The PDK used here is ASAP7 with modified .lib files: the timing, capacitance and power values were changed, while the .lef, .gds and wire RC files are unchanged. All results below are for the modified .lib, and differ from what the original PDK gives.

File: src/rtl/serial_to_parallel_pkg.sv
// Shared constants and bit-placement helpers for the serial-to-parallel converter.
package serial_to_parallel_pkg;

    localparam int unsigned MIN_WIDTH = 2;
    localparam int unsigned MAX_WIDTH = 32;

    // Counter width for a given word width; never narrower than one bit.
    function automatic int unsigned cnt_width(input int unsigned width);
        return ($clog2(width) < 1) ? 1 : $clog2(width);
    endfunction

    // Word bit index that receives serial bit number idx.
    function automatic int unsigned bit_pos(input int unsigned idx,
                                            input bit          msb_first,
                                            input int unsigned width);
        return msb_first ? (width - 1 - idx) : idx;
    endfunction

endpackage

File: src/rtl/serial_to_parallel_word_slot.sv
// word_slot: one-deep output register holding a WIDTH-bit word behind a valid/ready handshake.
module word_slot
    import serial_to_parallel_pkg::*;
#(
    parameter int unsigned WIDTH = 2
) (
    input  logic             i_clk,
    input  logic             i_rst_n,
    input  logic             i_load,
    input  logic [WIDTH-1:0] i_word,
    input  logic             i_ready,
    output logic [WIDTH-1:0] o_word,
    output logic             o_valid,
    output logic             o_free
);

    logic [WIDTH-1:0] r_word;
    logic             r_valid;

    // A load may coincide with the consumer taking the current word.
    always_ff @(posedge i_clk or negedge i_rst_n) begin
        if (!i_rst_n) begin
            r_word  <= '0;
            r_valid <= 1'b0;
        end else if (i_load) begin
            r_word  <= i_word;
            r_valid <= 1'b1;
        end else if (i_ready) begin
            r_valid <= 1'b0;
        end
    end

    assign o_word  = r_word;
    assign o_valid = r_valid;
    assign o_free  = !r_valid || i_ready;

endmodule

File: src/rtl/serial_to_parallel.sv
// Serial-to-parallel converter: gathers WIDTH accepted bits into a word handed to word_slot.
module serial_to_parallel
    import serial_to_parallel_pkg::*;
#(
    parameter int unsigned WIDTH     = 2,
    parameter bit          MSB_FIRST = 1'b0
) (
    input  logic             CLK,
    input  logic             ASYNCRESETN,
    input  logic             I,
    input  logic             I_valid,
    output logic             I_ready,
    output logic [WIDTH-1:0] O,
    output logic             O_valid,
    input  logic             O_ready
);

    localparam int unsigned     CW        = cnt_width(WIDTH);
    localparam logic [CW-1:0]   LAST      = CW'(WIDTH - 1);
    localparam int unsigned     LAST_POS  = bit_pos(WIDTH - 1, MSB_FIRST, WIDTH);
    localparam int unsigned     SHIFT_OFF = MSB_FIRST ? 1 : 0;

    logic [CW-1:0]    r_cnt;
    logic [WIDTH-2:0] r_shift;

    logic             w_last;
    logic             w_slot_free;
    logic             w_accept;
    logic             w_load;
    logic [WIDTH-2:0] w_shift_nxt;
    logic [WIDTH-1:0] w_word;

    assign w_last   = (r_cnt == LAST);
    assign I_ready  = !(w_last && !w_slot_free);
    assign w_accept = I_valid && I_ready;
    assign w_load   = w_accept && w_last;

    // Shift slot k backs word bit k+SHIFT_OFF; the final bit never lands in the shift register.
    for (genvar k = 0; k < WIDTH - 1; k++) begin : g_shift
        assign w_shift_nxt[k] =
            (w_accept && !w_last &&
             bit_pos(32'(r_cnt), MSB_FIRST, WIDTH) == k + SHIFT_OFF) ? I : r_shift[k];
    end

    for (genvar j = 0; j < WIDTH; j++) begin : g_word
        if (j == LAST_POS) begin : g_in
            assign w_word[j] = I;
        end else begin : g_sr
            assign w_word[j] = r_shift[j - SHIFT_OFF];
        end
    end

    always_ff @(posedge CLK or negedge ASYNCRESETN) begin
        if (!ASYNCRESETN) begin
            r_cnt   <= '0;
            r_shift <= '0;
        end else begin
            r_shift <= w_shift_nxt;
            if (w_accept) begin
                r_cnt <= w_last ? '0 : r_cnt + CW'(1);
            end
        end
    end

    word_slot #(
        .WIDTH (WIDTH)
    ) u_slot (
        .i_clk   (CLK),
        .i_rst_n (ASYNCRESETN),
        .i_load  (w_load),
        .i_word  (w_word),
        .i_ready (O_ready),
        .o_word  (O),
        .o_valid (O_valid),
        .o_free  (w_slot_free)
    );

endmodule

File: config.mk
export PLATFORM = asap7
export DESIGN_NAME = serial_to_parallel
export DESIGN_NICKNAME = d
export VERILOG_FILES = /design/src/rtl/serial_to_parallel_pkg.sv /design/src/rtl/serial_to_parallel_word_slot.sv /design/src/rtl/serial_to_parallel.sv
export SDC_FILE = /design/constraint.sdc
export NUM_CORES = 1
export LEC_CHECK = 0
export BUFFER_PORTS_ARGS = -buffer_cell BUFx2_ASAP7_75t_R
export CAP_MARGIN = 30
export CORE_AREA = 1.2 1.2 5.3 5.5
export CORNER = WC
export DETAILED_ROUTE_END_ITERATION = 7
export DIE_AREA = 0 0 6.5 6.7
export GPL_TIMING_DRIVEN = 1
export HOLD_SLACK_MARGIN = 15.0
export SLEW_MARGIN = 30
export SYNTH_ARGS = -nofsm -noshare
export SYNTH_HDL_FRONTEND = slang
export SYNTH_SLANG_ARGS = --single-unit
export WC_NLDM_LIB_FILES = /design/modified/asap7sc7p5t_AO_RVT_SS_nldm_211120.lib /design/modified/asap7sc7p5t_INVBUF_RVT_SS_nldm_220122.lib /design/modified/asap7sc7p5t_OA_RVT_SS_nldm_211120.lib /design/modified/asap7sc7p5t_SIMPLE_RVT_SS_nldm_211120.lib /design/modified/asap7sc7p5t_SEQ_RVT_SS_nldm_220123.lib
File: constraint.sdc
# times in ps, capacitances in fF
create_clock -name CLK -period 580 [get_ports CLK]
set_input_delay 29 -clock CLK [delete_from_list [all_inputs] [get_ports CLK]]
set_output_delay 29 -clock CLK [all_outputs]
set_load 5 [all_outputs]
File: asap7_excerpts/config.mk
# From asap7/config.mk (excerpt)
# The design's config.mk overrides what is set with ?=.
export DONT_USE_CELLS          = *x1p*_ASAP7* *xp*_ASAP7*
export DONT_USE_CELLS          += SDF* ICG*
export IO_PLACER_H             ?= M4
export IO_PLACER_V             ?= M5
export MIN_ROUTING_LAYER       ?= M2
export MIN_CLK_ROUTING_LAYER   ?= M4
export MAX_ROUTING_LAYER       ?= M7
File: asap7_excerpts/tech.lef
# From asap7/lef/asap7_tech_1x_201209.lef (excerpt)
LAYER M1
  TYPE ROUTING ;
  DIRECTION VERTICAL ;
  PITCH 0.036 ;
  WIDTH 0.018 ;
END M1
LAYER M2
  TYPE ROUTING ;
  DIRECTION HORIZONTAL ;
  WIDTH 0.018 ;
  PITCH 0.045 0.036 ;
END M2
LAYER M3
  TYPE ROUTING ;
  DIRECTION VERTICAL ;
  PITCH 0.036 ;
  WIDTH 0.018 ;
END M3
LAYER M4
  TYPE ROUTING ;
  DIRECTION HORIZONTAL ;
  PITCH 0.048 ;
  WIDTH 0.024 ;
END M4
LAYER M5
  TYPE ROUTING ;
  DIRECTION VERTICAL ;
  PITCH 0.048 ;
  WIDTH 0.024 ;
END M5
LAYER M6
  TYPE ROUTING ;
  DIRECTION HORIZONTAL ;
  PITCH 0.064 ;
  WIDTH 0.032 ;
END M6
LAYER M7
  TYPE ROUTING ;
  DIRECTION VERTICAL ;
  PITCH 0.064 ;
  WIDTH 0.032 ;
  TYPE ROUTING ;
  DIRECTION VERTICAL ;
END M7
# From asap7/lef/asap7sc7p5t_28_R_1x_220121a.lef (excerpt)
SITE asap7sc7p5t
  CLASS CORE ;
  SIZE 0.054 BY 0.270 ;
END asap7sc7p5t
File: asap7_excerpts/setRC.tcl
# From asap7/setRC.tcl (excerpt)
# kohm/um and fF/um, for estimates until the routed wires are extracted.
set_layer_rc -layer M2 -resistance 4.62311E-02 -capacitance 1.84542E-01
set_layer_rc -layer M3 -resistance 3.63251E-02 -capacitance 1.53955E-01
set_layer_rc -layer M4 -resistance 2.03083E-02 -capacitance 1.89434E-01
set_layer_rc -layer M5 -resistance 1.93005E-02 -capacitance 1.71593E-01
set_layer_rc -layer M6 -resistance 1.18619E-02 -capacitance 1.76146E-01
set_layer_rc -layer M7 -resistance 1.25311E-02 -capacitance 1.47030E-01
set_wire_rc -signal -resistance 3.23151E-02 -capacitance 1.73323E-01
set_wire_rc -clock -resistance 5.13971E-02 -capacitance 1.44549E-01
File: asap7_excerpts/modified/cells.lib
/* Modified .lib (not the original ASAP7 values) */
/* An excerpt, not the whole library; the values are the modified ones that the flow read. Cells:
   for some kinds of gate, the type with the most total area after synthesis of the first run. It
   also covers part of the worst setup path after synthesis of the first run. Some of that path's
   arcs have their delay table, with only the index points near the path's slews and loads. Where
   several tables fit an arc's edges, the slowest sets its delay; tables that set no delay on this
   path are left out. Further tables are examples, with their first few index points only. Units and
   nominal conditions, the same in each file, are given once. Everything else is left out. */
/* /design/modified/asap7sc7p5t_AO_RVT_SS_nldm_211120.lib (modified) */
library (asap7sc7p5t_AO_RVT_SS_nldm_211120) {
  delay_model : table_lookup;
  capacitive_load_unit (1,ff);
  leakage_power_unit : "1pW";
  time_unit : "1ps";
  voltage_unit : "1V";
  input_threshold_pct_fall : 50;
  input_threshold_pct_rise : 50;
  nom_voltage : 0.63;
  output_threshold_pct_fall : 50;
  output_threshold_pct_rise : 50;
  slew_lower_threshold_pct_fall : 10;
  slew_lower_threshold_pct_rise : 10;
  slew_upper_threshold_pct_fall : 90;
  slew_upper_threshold_pct_rise : 90;
  lu_table_template (delay_template_7x7_x1) {
    variable_1 : input_net_transition;
    variable_2 : total_output_net_capacitance;
  }
  cell (AO21x2_ASAP7_75t_R) {
    area : 0.10206;
    pin (Y) {
      direction : output;
      function : "(A1 * A2) + (B)";
      timing () {
        related_pin : "B";
        timing_sense : positive_unate;
        timing_type : combinational;
        when : "(!A1 * A2)";
        cell_rise (delay_template_7x7_x1) {
          index_1 ("5, 10, 20");
          index_2 ("1.44, 2.88, 5.76");
          values ( \
            "21.3041, 26.2779, 35.4549", \
            "23.0874, 28.0211, 37.185", \
            "26.5696, 31.5286, 40.7498" \
          );
        }
      }
    }
    pin (A1) {
      direction : input;
      capacitance : 0.617944;
      rise_capacitance : 0.617944;
      fall_capacitance : 0.609629;
    }
    pin (A2) {
      direction : input;
      capacitance : 0.635623;
      rise_capacitance : 0.635623;
      fall_capacitance : 0.635498;
    }
    pin (B) {
      direction : input;
      capacitance : 0.636346;
      rise_capacitance : 0.631841;
      fall_capacitance : 0.636346;
    }
  }
  cell (AOI21x1_ASAP7_75t_R) {
    area : 0.11664;
    leakage_power () {
      value : 2333.31;
    }
    pin (Y) {
      direction : output;
      function : "(!A1 * !B) + (!A2 * !B)";
    }
    pin (A1) {
      direction : input;
      capacitance : 1.23534;
      rise_capacitance : 1.22497;
      fall_capacitance : 1.23534;
    }
    pin (A2) {
      direction : input;
      capacitance : 1.06242;
      rise_capacitance : 1.06242;
      fall_capacitance : 1.05972;
    }
    pin (B) {
      direction : input;
      capacitance : 1.27962;
      rise_capacitance : 1.27962;
      fall_capacitance : 1.27709;
    }
  }
}
/* /design/modified/asap7sc7p5t_INVBUF_RVT_SS_nldm_220122.lib (modified) */
library (asap7sc7p5t_INVBUF_RVT_SS_nldm_211120) {
  lu_table_template (delay_template_7x7_x1) {
    variable_1 : input_net_transition;
    variable_2 : total_output_net_capacitance;
  }
  power_lut_template (power_template_7x7_x1) {
    variable_1 : input_transition_time;
    variable_2 : total_output_net_capacitance;
  }
  cell (INVx1_ASAP7_75t_R) {
    area : 0.04374;
    leakage_power () {
      value : 714.23;
    }
    pin (Y) {
      direction : output;
      function : "!A";
      timing () {
        related_pin : "A";
        timing_sense : negative_unate;
        timing_type : combinational;
        cell_rise (delay_template_7x7_x1) {
          index_1 ("5, 10, 20");
          index_2 ("0.72, 1.44");
          values ( \
            "6.2597, 9.21268", \
            "7.37447, 10.3478", \
            "9.5823, 12.6181" \
          );
        }
      }
      internal_power () {
        related_pin : "A";
        rise_power (power_template_7x7_x1) {
          index_1 ("5, 10, 20");
          index_2 ("0.72, 1.44");
          values ( \
            "0.112178, 0.113909", \
            "0.108971, 0.111439", \
            "0.105297, 0.107003" \
          );
        }
      }
    }
    pin (A) {
      direction : input;
      capacitance : 0.729245;
      rise_capacitance : 0.729245;
      fall_capacitance : 0.728421;
    }
  }
}
/* /design/modified/asap7sc7p5t_OA_RVT_SS_nldm_211120.lib (modified) */
library (asap7sc7p5t_OA_RVT_SS_nldm_211120) {
  lu_table_template (delay_template_7x7_x1) {
    variable_1 : input_net_transition;
    variable_2 : total_output_net_capacitance;
  }
  cell (OAI21x1_ASAP7_75t_R) {
    area : 0.11664;
    leakage_power () {
      value : 2749.26;
    }
    pin (Y) {
      direction : output;
      function : "(!A1 * !A2) + (!B)";
      timing () {
        related_pin : "A1";
        timing_sense : negative_unate;
        timing_type : combinational;
        cell_rise (delay_template_7x7_x1) {
          index_1 ("5, 10, 20");
          index_2 ("0.72, 1.44");
          values ( \
            "13.752, 18.0074", \
            "15.0358, 19.271", \
            "17.789, 22.0348" \
          );
        }
      }
    }
    pin (A1) {
      direction : input;
      capacitance : 1.01796;
      rise_capacitance : 1.01796;
      fall_capacitance : 1.0083;
    }
    pin (A2) {
      direction : input;
      capacitance : 0.865623;
      rise_capacitance : 0.865623;
      fall_capacitance : 0.863774;
    }
    pin (B) {
      direction : input;
      capacitance : 1.15588;
      rise_capacitance : 1.15497;
      fall_capacitance : 1.15588;
    }
  }
}
/* /design/modified/asap7sc7p5t_SIMPLE_RVT_SS_nldm_211120.lib (modified) */
library (asap7sc7p5t_SIMPLE_RVT_SS_nldm_211120) {
  lu_table_template (delay_template_7x7_x1) {
    variable_1 : input_net_transition;
    variable_2 : total_output_net_capacitance;
  }
  power_lut_template (power_template_7x7_x1) {
    variable_1 : input_transition_time;
    variable_2 : total_output_net_capacitance;
  }
  cell (AND4x1_ASAP7_75t_R) {
    area : 0.10206;
    leakage_power () {
      value : 2490.12;
    }
    pin (Y) {
      direction : output;
      function : "(A * B * C * D)";
      timing () {
        related_pin : "D";
        timing_sense : positive_unate;
        timing_type : combinational;
        cell_rise (delay_template_7x7_x1) {
          index_1 ("10, 20, 40");
          index_2 ("0.72, 1.44");
          values ( \
            "35.6206, 40.8216", \
            "37.1425, 42.3572", \
            "39.8327, 45.02" \
          );
        }
      }
    }
    pin (A) {
      direction : input;
      capacitance : 0.564122;
      rise_capacitance : 0.563451;
      fall_capacitance : 0.564122;
    }
    pin (B) {
      direction : input;
      capacitance : 0.52116;
      rise_capacitance : 0.52116;
      fall_capacitance : 0.512175;
    }
    pin (C) {
      direction : input;
      capacitance : 0.517455;
      rise_capacitance : 0.517455;
      fall_capacitance : 0.506907;
    }
    pin (D) {
      direction : input;
      capacitance : 0.537011;
      rise_capacitance : 0.537011;
      fall_capacitance : 0.525098;
    }
  }
  cell (NOR2x1_ASAP7_75t_R) {
    area : 0.08748;
    leakage_power () {
      value : 1555.41;
    }
    pin (Y) {
      direction : output;
      function : "(!A * !B)";
      timing () {
        related_pin : "A";
        timing_sense : negative_unate;
        timing_type : combinational;
        cell_rise (delay_template_7x7_x1) {
          index_1 ("5, 10");
          index_2 ("0.72, 1.44, 2.88");
          values ( \
            "11.5741, 15.4337, 23.0686", \
            "12.9287, 16.817, 24.4833" \
          );
        }
      }
    }
    pin (A) {
      direction : input;
      capacitance : 0.911999;
      rise_capacitance : 0.885699;
      fall_capacitance : 0.911999;
    }
    pin (B) {
      direction : input;
      capacitance : 0.926984;
      rise_capacitance : 0.926984;
      fall_capacitance : 0.925313;
    }
  }
  cell (OR2x4_ASAP7_75t_R) {
    area : 0.11664;
    pin (Y) {
      direction : output;
      function : "(A) + (B)";
      timing () {
        related_pin : "A";
        timing_sense : positive_unate;
        timing_type : combinational;
        cell_rise (delay_template_7x7_x1) {
          index_1 ("40, 80");
          index_2 ("2.88, 5.76");
          values ( \
            "33.8696, 38.0764", \
            "43.392, 47.6661" \
          );
        }
      }
    }
    pin (A) {
      direction : input;
      capacitance : 0.46625;
      rise_capacitance : 0.458518;
      fall_capacitance : 0.46625;
    }
    pin (B) {
      direction : input;
      capacitance : 0.481466;
      rise_capacitance : 0.481466;
      fall_capacitance : 0.48079;
    }
  }
  cell (OR3x1_ASAP7_75t_R) {
    area : 0.08748;
    leakage_power () {
      value : 1273.84;
    }
    pin (Y) {
      direction : output;
      function : "(A) + (B) + (C)";
      internal_power () {
        related_pin : "C";
        rise_power (power_template_7x7_x1) {
          index_1 ("5, 10, 20");
          index_2 ("0.72, 1.44");
          values ( \
            "0.137022, 0.141936", \
            "0.134283, 0.139199", \
            "0.127566, 0.131704" \
          );
        }
      }
    }
    pin (A) {
      direction : input;
      capacitance : 0.543687;
      rise_capacitance : 0.543687;
      fall_capacitance : 0.542955;
    }
    pin (B) {
      direction : input;
      capacitance : 0.505794;
      rise_capacitance : 0.499266;
      fall_capacitance : 0.505794;
    }
    pin (C) {
      direction : input;
      capacitance : 0.50631;
      rise_capacitance : 0.497465;
      fall_capacitance : 0.50631;
    }
  }
  cell (TIEHIx1_ASAP7_75t_R) {
    area : 0.04374;
    leakage_power () {
      value : 1.68149;
    }
    pin (H) {
      direction : output;
      function : "1";
    }
  }
}
/* /design/modified/asap7sc7p5t_SEQ_RVT_SS_nldm_220123.lib (modified) */
library (asap7sc7p5t_SEQ_RVT_SS_nldm_220123) {
  lu_table_template (delay_template_7x7) {
    variable_1 : input_net_transition;
    variable_2 : total_output_net_capacitance;
  }
  power_lut_template (passive_power_template_7x1) {
    variable_1 : input_transition_time;
  }
  cell (DFFASRHQNx1_ASAP7_75t_R) {
    area : 0.37908;
    leakage_power () {
      value : 6206.8;
    }
    pin (QN) {
      direction : output;
      function : "IQN";
      timing () {
        related_pin : "CLK";
        timing_sense : non_unate;
        timing_type : rising_edge;
        cell_rise (delay_template_7x7) {
          index_1 ("5, 10");
          index_2 ("1.44, 2.88");
          values ( \
            "65.9981, 76.6493", \
            "67.4649, 78.113" \
          );
        }
      }
    }
    pin (CLK) {
      direction : input;
      capacitance : 0.438322;
      rise_capacitance : 0.438322;
      fall_capacitance : 0.43773;
      internal_power () {
        when : "(!D * !RESETN * !SETN * !QN)";
        rise_power (passive_power_template_7x1) {
          index_1 ("5, 10, 20");
          values ( \
            "0.384205, 0.38136, 0.376853" \
          );
        }
      }
    }
    pin (D) {
      direction : input;
      capacitance : 0.533089;
      rise_capacitance : 0.533089;
      fall_capacitance : 0.52691;
    }
    pin (RESETN) {
      direction : input;
      capacitance : 0.711065;
      rise_capacitance : 0.711065;
      fall_capacitance : 0.708077;
    }
    pin (SETN) {
      direction : input;
      capacitance : 1.03667;
      rise_capacitance : 1.03667;
      fall_capacitance : 1.03616;
    }
    ff (IQN,IQNN) {
      clear : "!SETN";
      clocked_on : "CLK";
      next_state : "!D";
      preset : "!RESETN";
    }
  }
}
The following results are with the modified .lib, not the original.
-- The excerpt's cells in the synthesized netlist of the first run
- cells by type (cell type ; count ; total area (µm²)):
    DFFASRHQNx1 ; 5 ; 1.895
    OR3x1 ; 3 ; 0.262
    INVx1 ; 5 ; 0.219
    AND4x1 ; 2 ; 0.204
    AOI21x1 ; 1 ; 0.117
    OAI21x1 ; 1 ; 0.117
    OR2x4 ; 1 ; 0.117
    AO21x2 ; 1 ; 0.102
    NOR2x1 ; 1 ; 0.087
    TIEHIx1 ; 1 ; 0.044
    types not in the excerpt (3) ; 3 ; 0.277
    total ; 24 ; 3.441

-- Worst setup path after synthesis of the first run, arc by arc
Ideal clock, no wire load.
- kind: reg2reg
- launch clock arrival: 0.0 ps
- arcs (cell type ; timing arc ; edge in and out ; slew at the input (ps) ; load (fF) ; cell delay (ps) ; arrival at the output (ps)):
    DFFASRHQNx1 ; CLK -> QN ; rise -> rise ; 0.0 ; 2.62 ; 73.2 ; 73.2
    OR2x4 ; A -> Y ; rise -> rise ; 46.2 ; 1.07 ; 32.7 ; 105.9
    AND4x1 ; D -> Y ; rise -> rise ; 11.2 ; 0.63 ; 35.2 ; 141.1
    AO21x2 ; B -> Y ; rise -> rise ; 17.6 ; 0.53 ; 22.6 ; 163.7
- arrival: 163.7 ps
- required time: 553.2 ps
- slack: 389.5 ps

The following results are with the modified .lib, not the original.
==> run_results.csv, run 1 <==
group,metric,value,unit
layout,final_nets,48,
timing,worstMarginPinSlew,48.80,ps
global_route,grt_pass1_wl,102,um
place,detailedPlace.worstSlack,383.9,ps
detailed_routing,route.antenna.remaining_nets,0,
clocking,clkTransAtPathRegs,14,ps
layout,layout_commonest_cell,"BUFx2_ASAP7_75t_R",
clocking,worstSkewPairLatency,38,ps
layout,postLayoutCellArea,5.482,um2
critical_path,worst-r2r-setup-slack,383,ps
detailed_routing,vias,249,
layout,multi_input_gate_area,1.283,um2
layout,layout-drive-gt1-share,0.4048,
place,portBuffers,8,
place,count_of_placed_standard_cells_including_taps,66,
critical_path,cp_slowest_stage_delay,84,ps
timing,period_share,0.3741,
floorplanning,floorplan.die.width,6.500,um
critical_path,timing.critical_path.required,551,ps
global_route,globalRoute.totalOverflow,0,
layout,syn_to_final_growth,59.32,%
detailed_routing,detail_route.first_pass.iterations,2,
place,placed_cell_area,5.074,um2
layout,seq_area,1.895,um2
timing,hold_viol_final,0,
critical_path,critPathKind,"reg -> out",
clocking,cts_made_buffers,3,
timing,report.final.setup_viol,0,
global_route,grt_pass1_vias,268,
timing,tns,0,ps
synth,synth.yosys.warnings,1,
critical_path,critical_path.top_delay_family,"flip-flops",
clocking,h_tree_depth,1,
power_and_ir_drop,power.density_cell_area,8736,nW/um2
synth,ys_seq_area_frac,0.5508,
detailed_routing,routed_wire_length,58,um
layout,stdcell_count,72,
detailed_routing,via_to_cell_ratio,3.458,
synth,synthesis.instances,24,
critical_path,start_kind,"flip-flop",
synth,netlist_area,3.441,um2
critical_path,critPathArrivalTime,188,ps
detailed_routing,wl_per_cell,0.8056,um
place,globalplace.congestion,0.4459,
clocking,cts.sink_count,5,
floorplanning,num_rows,15,
power_and_ir_drop,ir_drop,2.008,mV
min_path,hold_path.class,"in -> async",
timing,unrepaired_setup_endpoints_after_global_routing,"false",
power_and_ir_drop,p_leak,55.80,nW
timing,slew_violations,0,
timing,worst_slack,363.0,ps
timing,max_clock_freq,4609,MHz
run_status,run_status,"finished, final reports clean",
floorplanning,die_area,43.55,um2
timing,finalClockSkew,2.228,ps
synth,synth.avg_cell_area,0.1434,um2
clocking,clock_tree.root_cell,"BUFx2_ASAP7_75t_R",
clocking,cts_tree,"built",
synth,synth-seq-cells,5,
synth,ys_types,13,
job,number_of_maximum_capacitance_constraint_violations,0,
floorplanning,die_y,6.700,um
critical_path,timing.critical_path.to_type,"primary output",
timing,final_period_minus_worst_setup_slack,217.0,ps
critical_path,critical_path_buf_inv_count,1,
layout,n_antenna_cell,0,
floorplanning,floorplan.initialDensity,0.2098,
critical_path,path_max_fanout,4,
layout,leading_cell_types_in_the_layout_fill_and_taps_excluded,"13 x BUFx2_ASAP7_75t_R, 6 x INVx1_ASAP7_75t_R, 5 x DFFASRHQNx1_ASAP7_75t_R, 5 x TIEHIx1_ASAP7_75t_R, 3 x OR3x1_ASAP7_75t_R",
place,detailed_place_hpwl,49.70,um
global_route,grt_use_total,0.02018,
global_route,grt_start_max_net_pins,7,
floorplanning,placeableCoreArea,16.40,um2
clocking,clk_path_buf_depth,2,
floorplanning,top_level_ports,9,
clocking,postCtsSetupBuffers,0,
detailed_routing,drc,0,
critical_path,cp_cell_sequence,"OR3x1, BUFx2",
critical_path,critical-path-slowest-cell,"DFFASRHQNx1_ASAP7_75t_R",
layout,fillers,99,
detailed_routing,detailedRoute.firstIterationViolations,4,
timing,max-slew-margin-rel,0.8475,
-- worst paths after layout --
kind	from	to	cells past startpoint
max in group asynchronous	ASYNCRESETN	u_slot.o_valid$_DFFE_PN0P_	3
max reg2reg	u_slot.o_valid$_DFFE_PN0P_	u_slot.o_word[1]$_DFFE_PN0P_	3
min reg2reg	u_slot.o_word[0]$_DFFE_PN0P_	u_slot.o_word[0]$_DFFE_PN0P_	1
max	u_slot.o_valid$_DFFE_PN0P_	I_ready	2
min	ASYNCRESETN	u_slot.o_word[1]$_DFFE_PN0P_	3
min in group CLK	I_valid	u_slot.o_valid$_DFFE_PN0P_	2
-- power by group --
part	switching, mW	internal (mW)
combinational	0.00661	0.00845
sequential	0.00173	0.0195
clock	0.00353	0.00803
total	0.0119	0.0360
-- cell type report --
| class | count | share of cell area |
|---|---|---|
| clock inverter | 1 | 0.007979 |
| inverter | 5 | 0.03989 |
| clock buffer | 3 | 0.03989 |
| tie | 5 | 0.03989 |
| multi-input combinational | 13 | 0.2340 |
| timing repair buffer | 10 | 0.1330 |
| sequential | 5 | 0.3457 |
| tap | 30 | 0.1596 |
-- synthesized netlist by cell type --
cell / instances / area, um2
TIEHIx1_ASAP7_75t_R: 1 / 0.04374
OA21x2_ASAP7_75t_R: 1 / 0.1021
OR3x1_ASAP7_75t_R: 3 / 0.2624
AO21x1_ASAP7_75t_R: 1 / 0.08748
AND4x1_ASAP7_75t_R: 2 / 0.2041
DFFASRHQNx1_ASAP7_75t_R: 5 / 1.895
AOI21x1_ASAP7_75t_R: 1 / 0.1166
AO21x2_ASAP7_75t_R: 1 / 0.1021
NOR2x1_ASAP7_75t_R: 1 / 0.08748
OR2x4_ASAP7_75t_R: 1 / 0.1166
AND2x2_ASAP7_75t_R: 1 / 0.08748
OAI21x1_ASAP7_75t_R: 1 / 0.1166
INVx1_ASAP7_75t_R: 5 / 0.2187
-- metal layers --
| metal | vias up | GRT usage | wire, um | part of all wire |
|---|---|---|---|---|
| M1 | 108 | - | - | - |
| M2 | 118 | 0.04038 | 24 | 0.41 |
| M3 | 19 | 0.02896 | 20 | 0.34 |
| M4 | 4 | 0.02328 | 11 | 0.19 |
| M5 | 0 | 0.009259 | 2 | 0.034 |
| M6 | 0 | 0 | 0 | 0 |
| M7 | - | 0 | 0 | 0 |
-- worst register-to-register path: cells and delay by family, from the launching register on --
kind               cells  stage delay (ps)
and+or+nand+nor        2               70
DFF                    1               78
AOI/OAI and AO/OA      1               24
-- repair_timing --
action | CTS | global route
hold buffers | 2 | 0
hold endpoints to repair | 5 | 0
resized for setup | 0 | 0
-- registers in the layout, indices dropped and copies added (netlist names) --
register	cells
u_slot.o_valid	1
r_cnt	1
u_slot.o_word	2
r_shift	1
-- metrics by stage --
stage | hold slack [ps] | total power, mW | utilization
floorplan | 6.684 | 0.03171 | -
global placement | 26.57 | 0.03632 | 0.3093
detailed placement | 26.50 | 0.03638 | 0.3093
CTS | 16.51 | 0.04824 | 0.3342
global route | 17.97 | 0.04928 | 0.3342
finish | 17.15 | 0.04789 | 0.3342
-- logic make-up (layout without fill, tap and decap cells) --
family                 after synthesis  count (layout)  synth area share
other                                1               5           0.01271
AND/OR/NAND/NOR                      8               8            0.2203
AO/OA/AOI/OAI                        5               5            0.1525
buffers and inverters                5              19           0.06356
flip-flops                           5               5            0.5508
No activity file was read; power rests on OpenSTA's default activity.
==> run 2: changes to the inputs <==
Clock period 580 ps to 221 ps, I/O delays scaled along.
The following results are with the modified .lib, not the original.
==> run_results.csv, run 2 (synthesized netlist as in run 1, its figures left out) <==
group,metric,value,unit
run_status,run_status,"finished, final reports clean",
global_route,grt_pass1_vias,281,
clocking,clk_path_buf_depth,2,
place,portBuffers,8,
critical_path,setup.worst_path.start,"u_slot.o_valid$_DFFE_PN0P_",
layout,n_antenna_cell,0,
timing,max_clock_freq,5011,MHz
timing,final_period_minus_worst_setup_slack,199.6,ps
detailed_routing,detail_route.first_pass.iterations,2,
timing,worstMarginPinSlew,49.11,ps
floorplanning,die_y,6.700,um
global_route,globalRoute.totalOverflow,0,
layout,fillers,93,
floorplanning,floorplan.initialDensity,0.2098,
critical_path,timing.critical_path.required,210,ps
timing,whs,21.84,ps
global_route,grt_pass1_wl,112,um
timing,period_share,0.9031,
timing,unrepaired_setup_endpoints_after_global_routing,"false",
critical_path,critPathKind,"reg -> out",
detailed_routing,route.antenna.remaining_nets,0,
critical_path,setup.worst_path.end,"I_ready",
layout,util_after_layout,0.3520,
timing,max-slew-margin-rel,0.8465,
layout,layout_commonest_cell,"BUFx2_ASAP7_75t_R",
critical_path,start_kind,"flip-flop",
detailed_routing,routed_wire_length,68,um
critical_path,critical-path-slowest-cell,"DFFASRHQNx1_ASAP7_75t_R",
layout,largest_register_ff_count,2,
timing,slew_violations,0,
detailed_routing,detailedRoute.firstIterationViolations,5,
place,detailed_place_hpwl,49.60,um
detailed_routing,vias,273,
layout,final_nets,52,
detailed_routing,wl_m4,7,um
clocking,clock_tree.root_cell,"BUFx2_ASAP7_75t_R",
critical_path,worst-r2r-setup-slack,21,ps
floorplanning,floorplan.die.width,6.500,um
clocking,cts_tree,"built",
floorplanning,die_area,43.55,um2
critical_path,critPathArrivalTime,189,ps
clocking,postCtsSetupBuffers,0,
layout,leading_cell_types_in_the_layout_fill_and_taps_excluded,"17 x BUFx2_ASAP7_75t_R, 6 x INVx1_ASAP7_75t_R, 5 x DFFASRHQNx1_ASAP7_75t_R, 5 x TIEHIx1_ASAP7_75t_R, 3 x OR3x1_ASAP7_75t_R",
min_path,holdCritStartpoint,"I",
timing,hold_viol_final,0,
min_path,hold_path.class,"in -> reg",
detailed_routing,drc,0,
power_and_ir_drop,p_leak,60.24,nW
timing,report.final.setup_viol,0,
clocking,h_tree_depth,1,
critical_path,crit-reg2reg-capture,"u_slot.o_word[1]$_DFFE_PN0P_",
detailed_routing,m2Wirelength,30,um
layout,layout-drive-gt1-share,0.4565,
place,globalplace.congestion,0.4470,
global_route,grt_start_max_net_pins,7,
critical_path,timing.critical_path.to_type,"primary output",
power_and_ir_drop,ir_drop,4.908,mV
clocking,cts_made_buffers,3,
critical_path,cp_slowest_stage_delay,84,ps
clocking,clkTransAtPathRegs,14,ps
detailed_routing,wl_per_cell,0.8947,um
layout,syn_to_final_growth,67.79,%
detailed_routing,via_to_cell_ratio,3.592,
timing,tns,0,ps
critical_path,cp_cell_sequence,"OR3x1, BUFx2",
critical_path,timing.reg2reg.worst_path_depth,3,
clocking,cts.sink_count,5,
global_route,grt_use_total,0.02240,
floorplanning,placeableCoreArea,16.40,um2
critical_path,crit-reg2reg-launch,"r_cnt$_DFFE_PN0P_",
floorplanning,num_rows,15,
clocking,worstSkewPairLatency,39,ps
critical_path,path_max_fanout,4,
power_and_ir_drop,power.density_cell_area,22410,nW/um2
floorplanning,top_level_ports,9,
timing,finalClockSkew,2.408,ps
job,number_of_maximum_capacitance_constraint_violations,0,
detailed_routing,m3_length,30,um
## run 2: critical path: cells and delay by family (launching register included)
| kind | cells | cell delay (ps) |
|---|---|---|
| and+or+nand+nor | 1 | 36 |
| DFF | 1 | 84 |
| buffers and inverters | 1 | 30 |
## run 2: through the flow
step / power, mW / area (um2) / setup WS, ps / instances
3_5_place_dp: 0.09549 / 5.074 / 24.28 / 66
5_1_grt: 0.1334 / 5.774 / 15.46 / 76
2_1_floorplan: 0.08315 / 3.616 / 30.50 / 28
3_3_place_gp: 0.09532 / 5.074 / 27.77 / 66
6_report: 0.1294 / 5.774 / 21.42 / 76
4_1_cts: 0.1295 / 5.774 / 21.17 / 76
## run 2: area by class of cell
class                   count  area (um2)  share of cell area
repair buffers             14       1.021              0.1768
flip-flops and latches      5       1.895              0.3283
well taps                  30      0.8748              0.1515
multi-input cells          13       1.283              0.2222
clock buffers               3      0.2187             0.03788
inverters                   5      0.2187             0.03788
clock inverters             1     0.04374            0.007576
tie cells                   5      0.2187             0.03788
## run 2: per-layer routing
metal	track usage	vias up	share of wire
M1	-	116	-
M2	0.04296	138	0.44
M3	0.04116	17	0.44
M4	0.02619	2	0.10
M5	0	0	0
M6	0	0	0
M7	0	-	0
## run 2: worst min path at each step
| stage | to | slack, ps | cells after the start |
|---|---|---|---|
| floorplan | r_cnt$_DFFE_PN0P_ | -11 | 0 |
| global placement | u_slot.o_word[1]$_DFFE_PN0P_ | 9 | 1 |
| detailed placement | u_slot.o_word[1]$_DFFE_PN0P_ | 8 | 1 |
| CTS | u_slot.o_word[1]$_DFFE_PN0P_ | 22 | 3 |
| global route | u_slot.o_word[1]$_DFFE_PN0P_ | 22 | 3 |
| finish | u_slot.o_word[1]$_DFFE_PN0P_ | 22 | 3 |
## run 2: repair_timing
| item | CTS | global route |
|---|---|---|
| resized for setup | 0 | 0 |
| hold buffers | 6 | 0 |
| endpoints found under the hold margin | 7 | 0 |
## run 2: where the power goes
part / total [mW] / switching [mW] / internal, mW / leakage (nW)
clock: 0.0311 / 0.00993 / 0.0211 / 3.67
sequential: 0.0559 / 0.00481 / 0.0511 / 20.0
combinational: 0.0424 / 0.0181 / 0.0243 / 36.6
total: 0.129 / 0.0328 / 0.0965 / 60.2
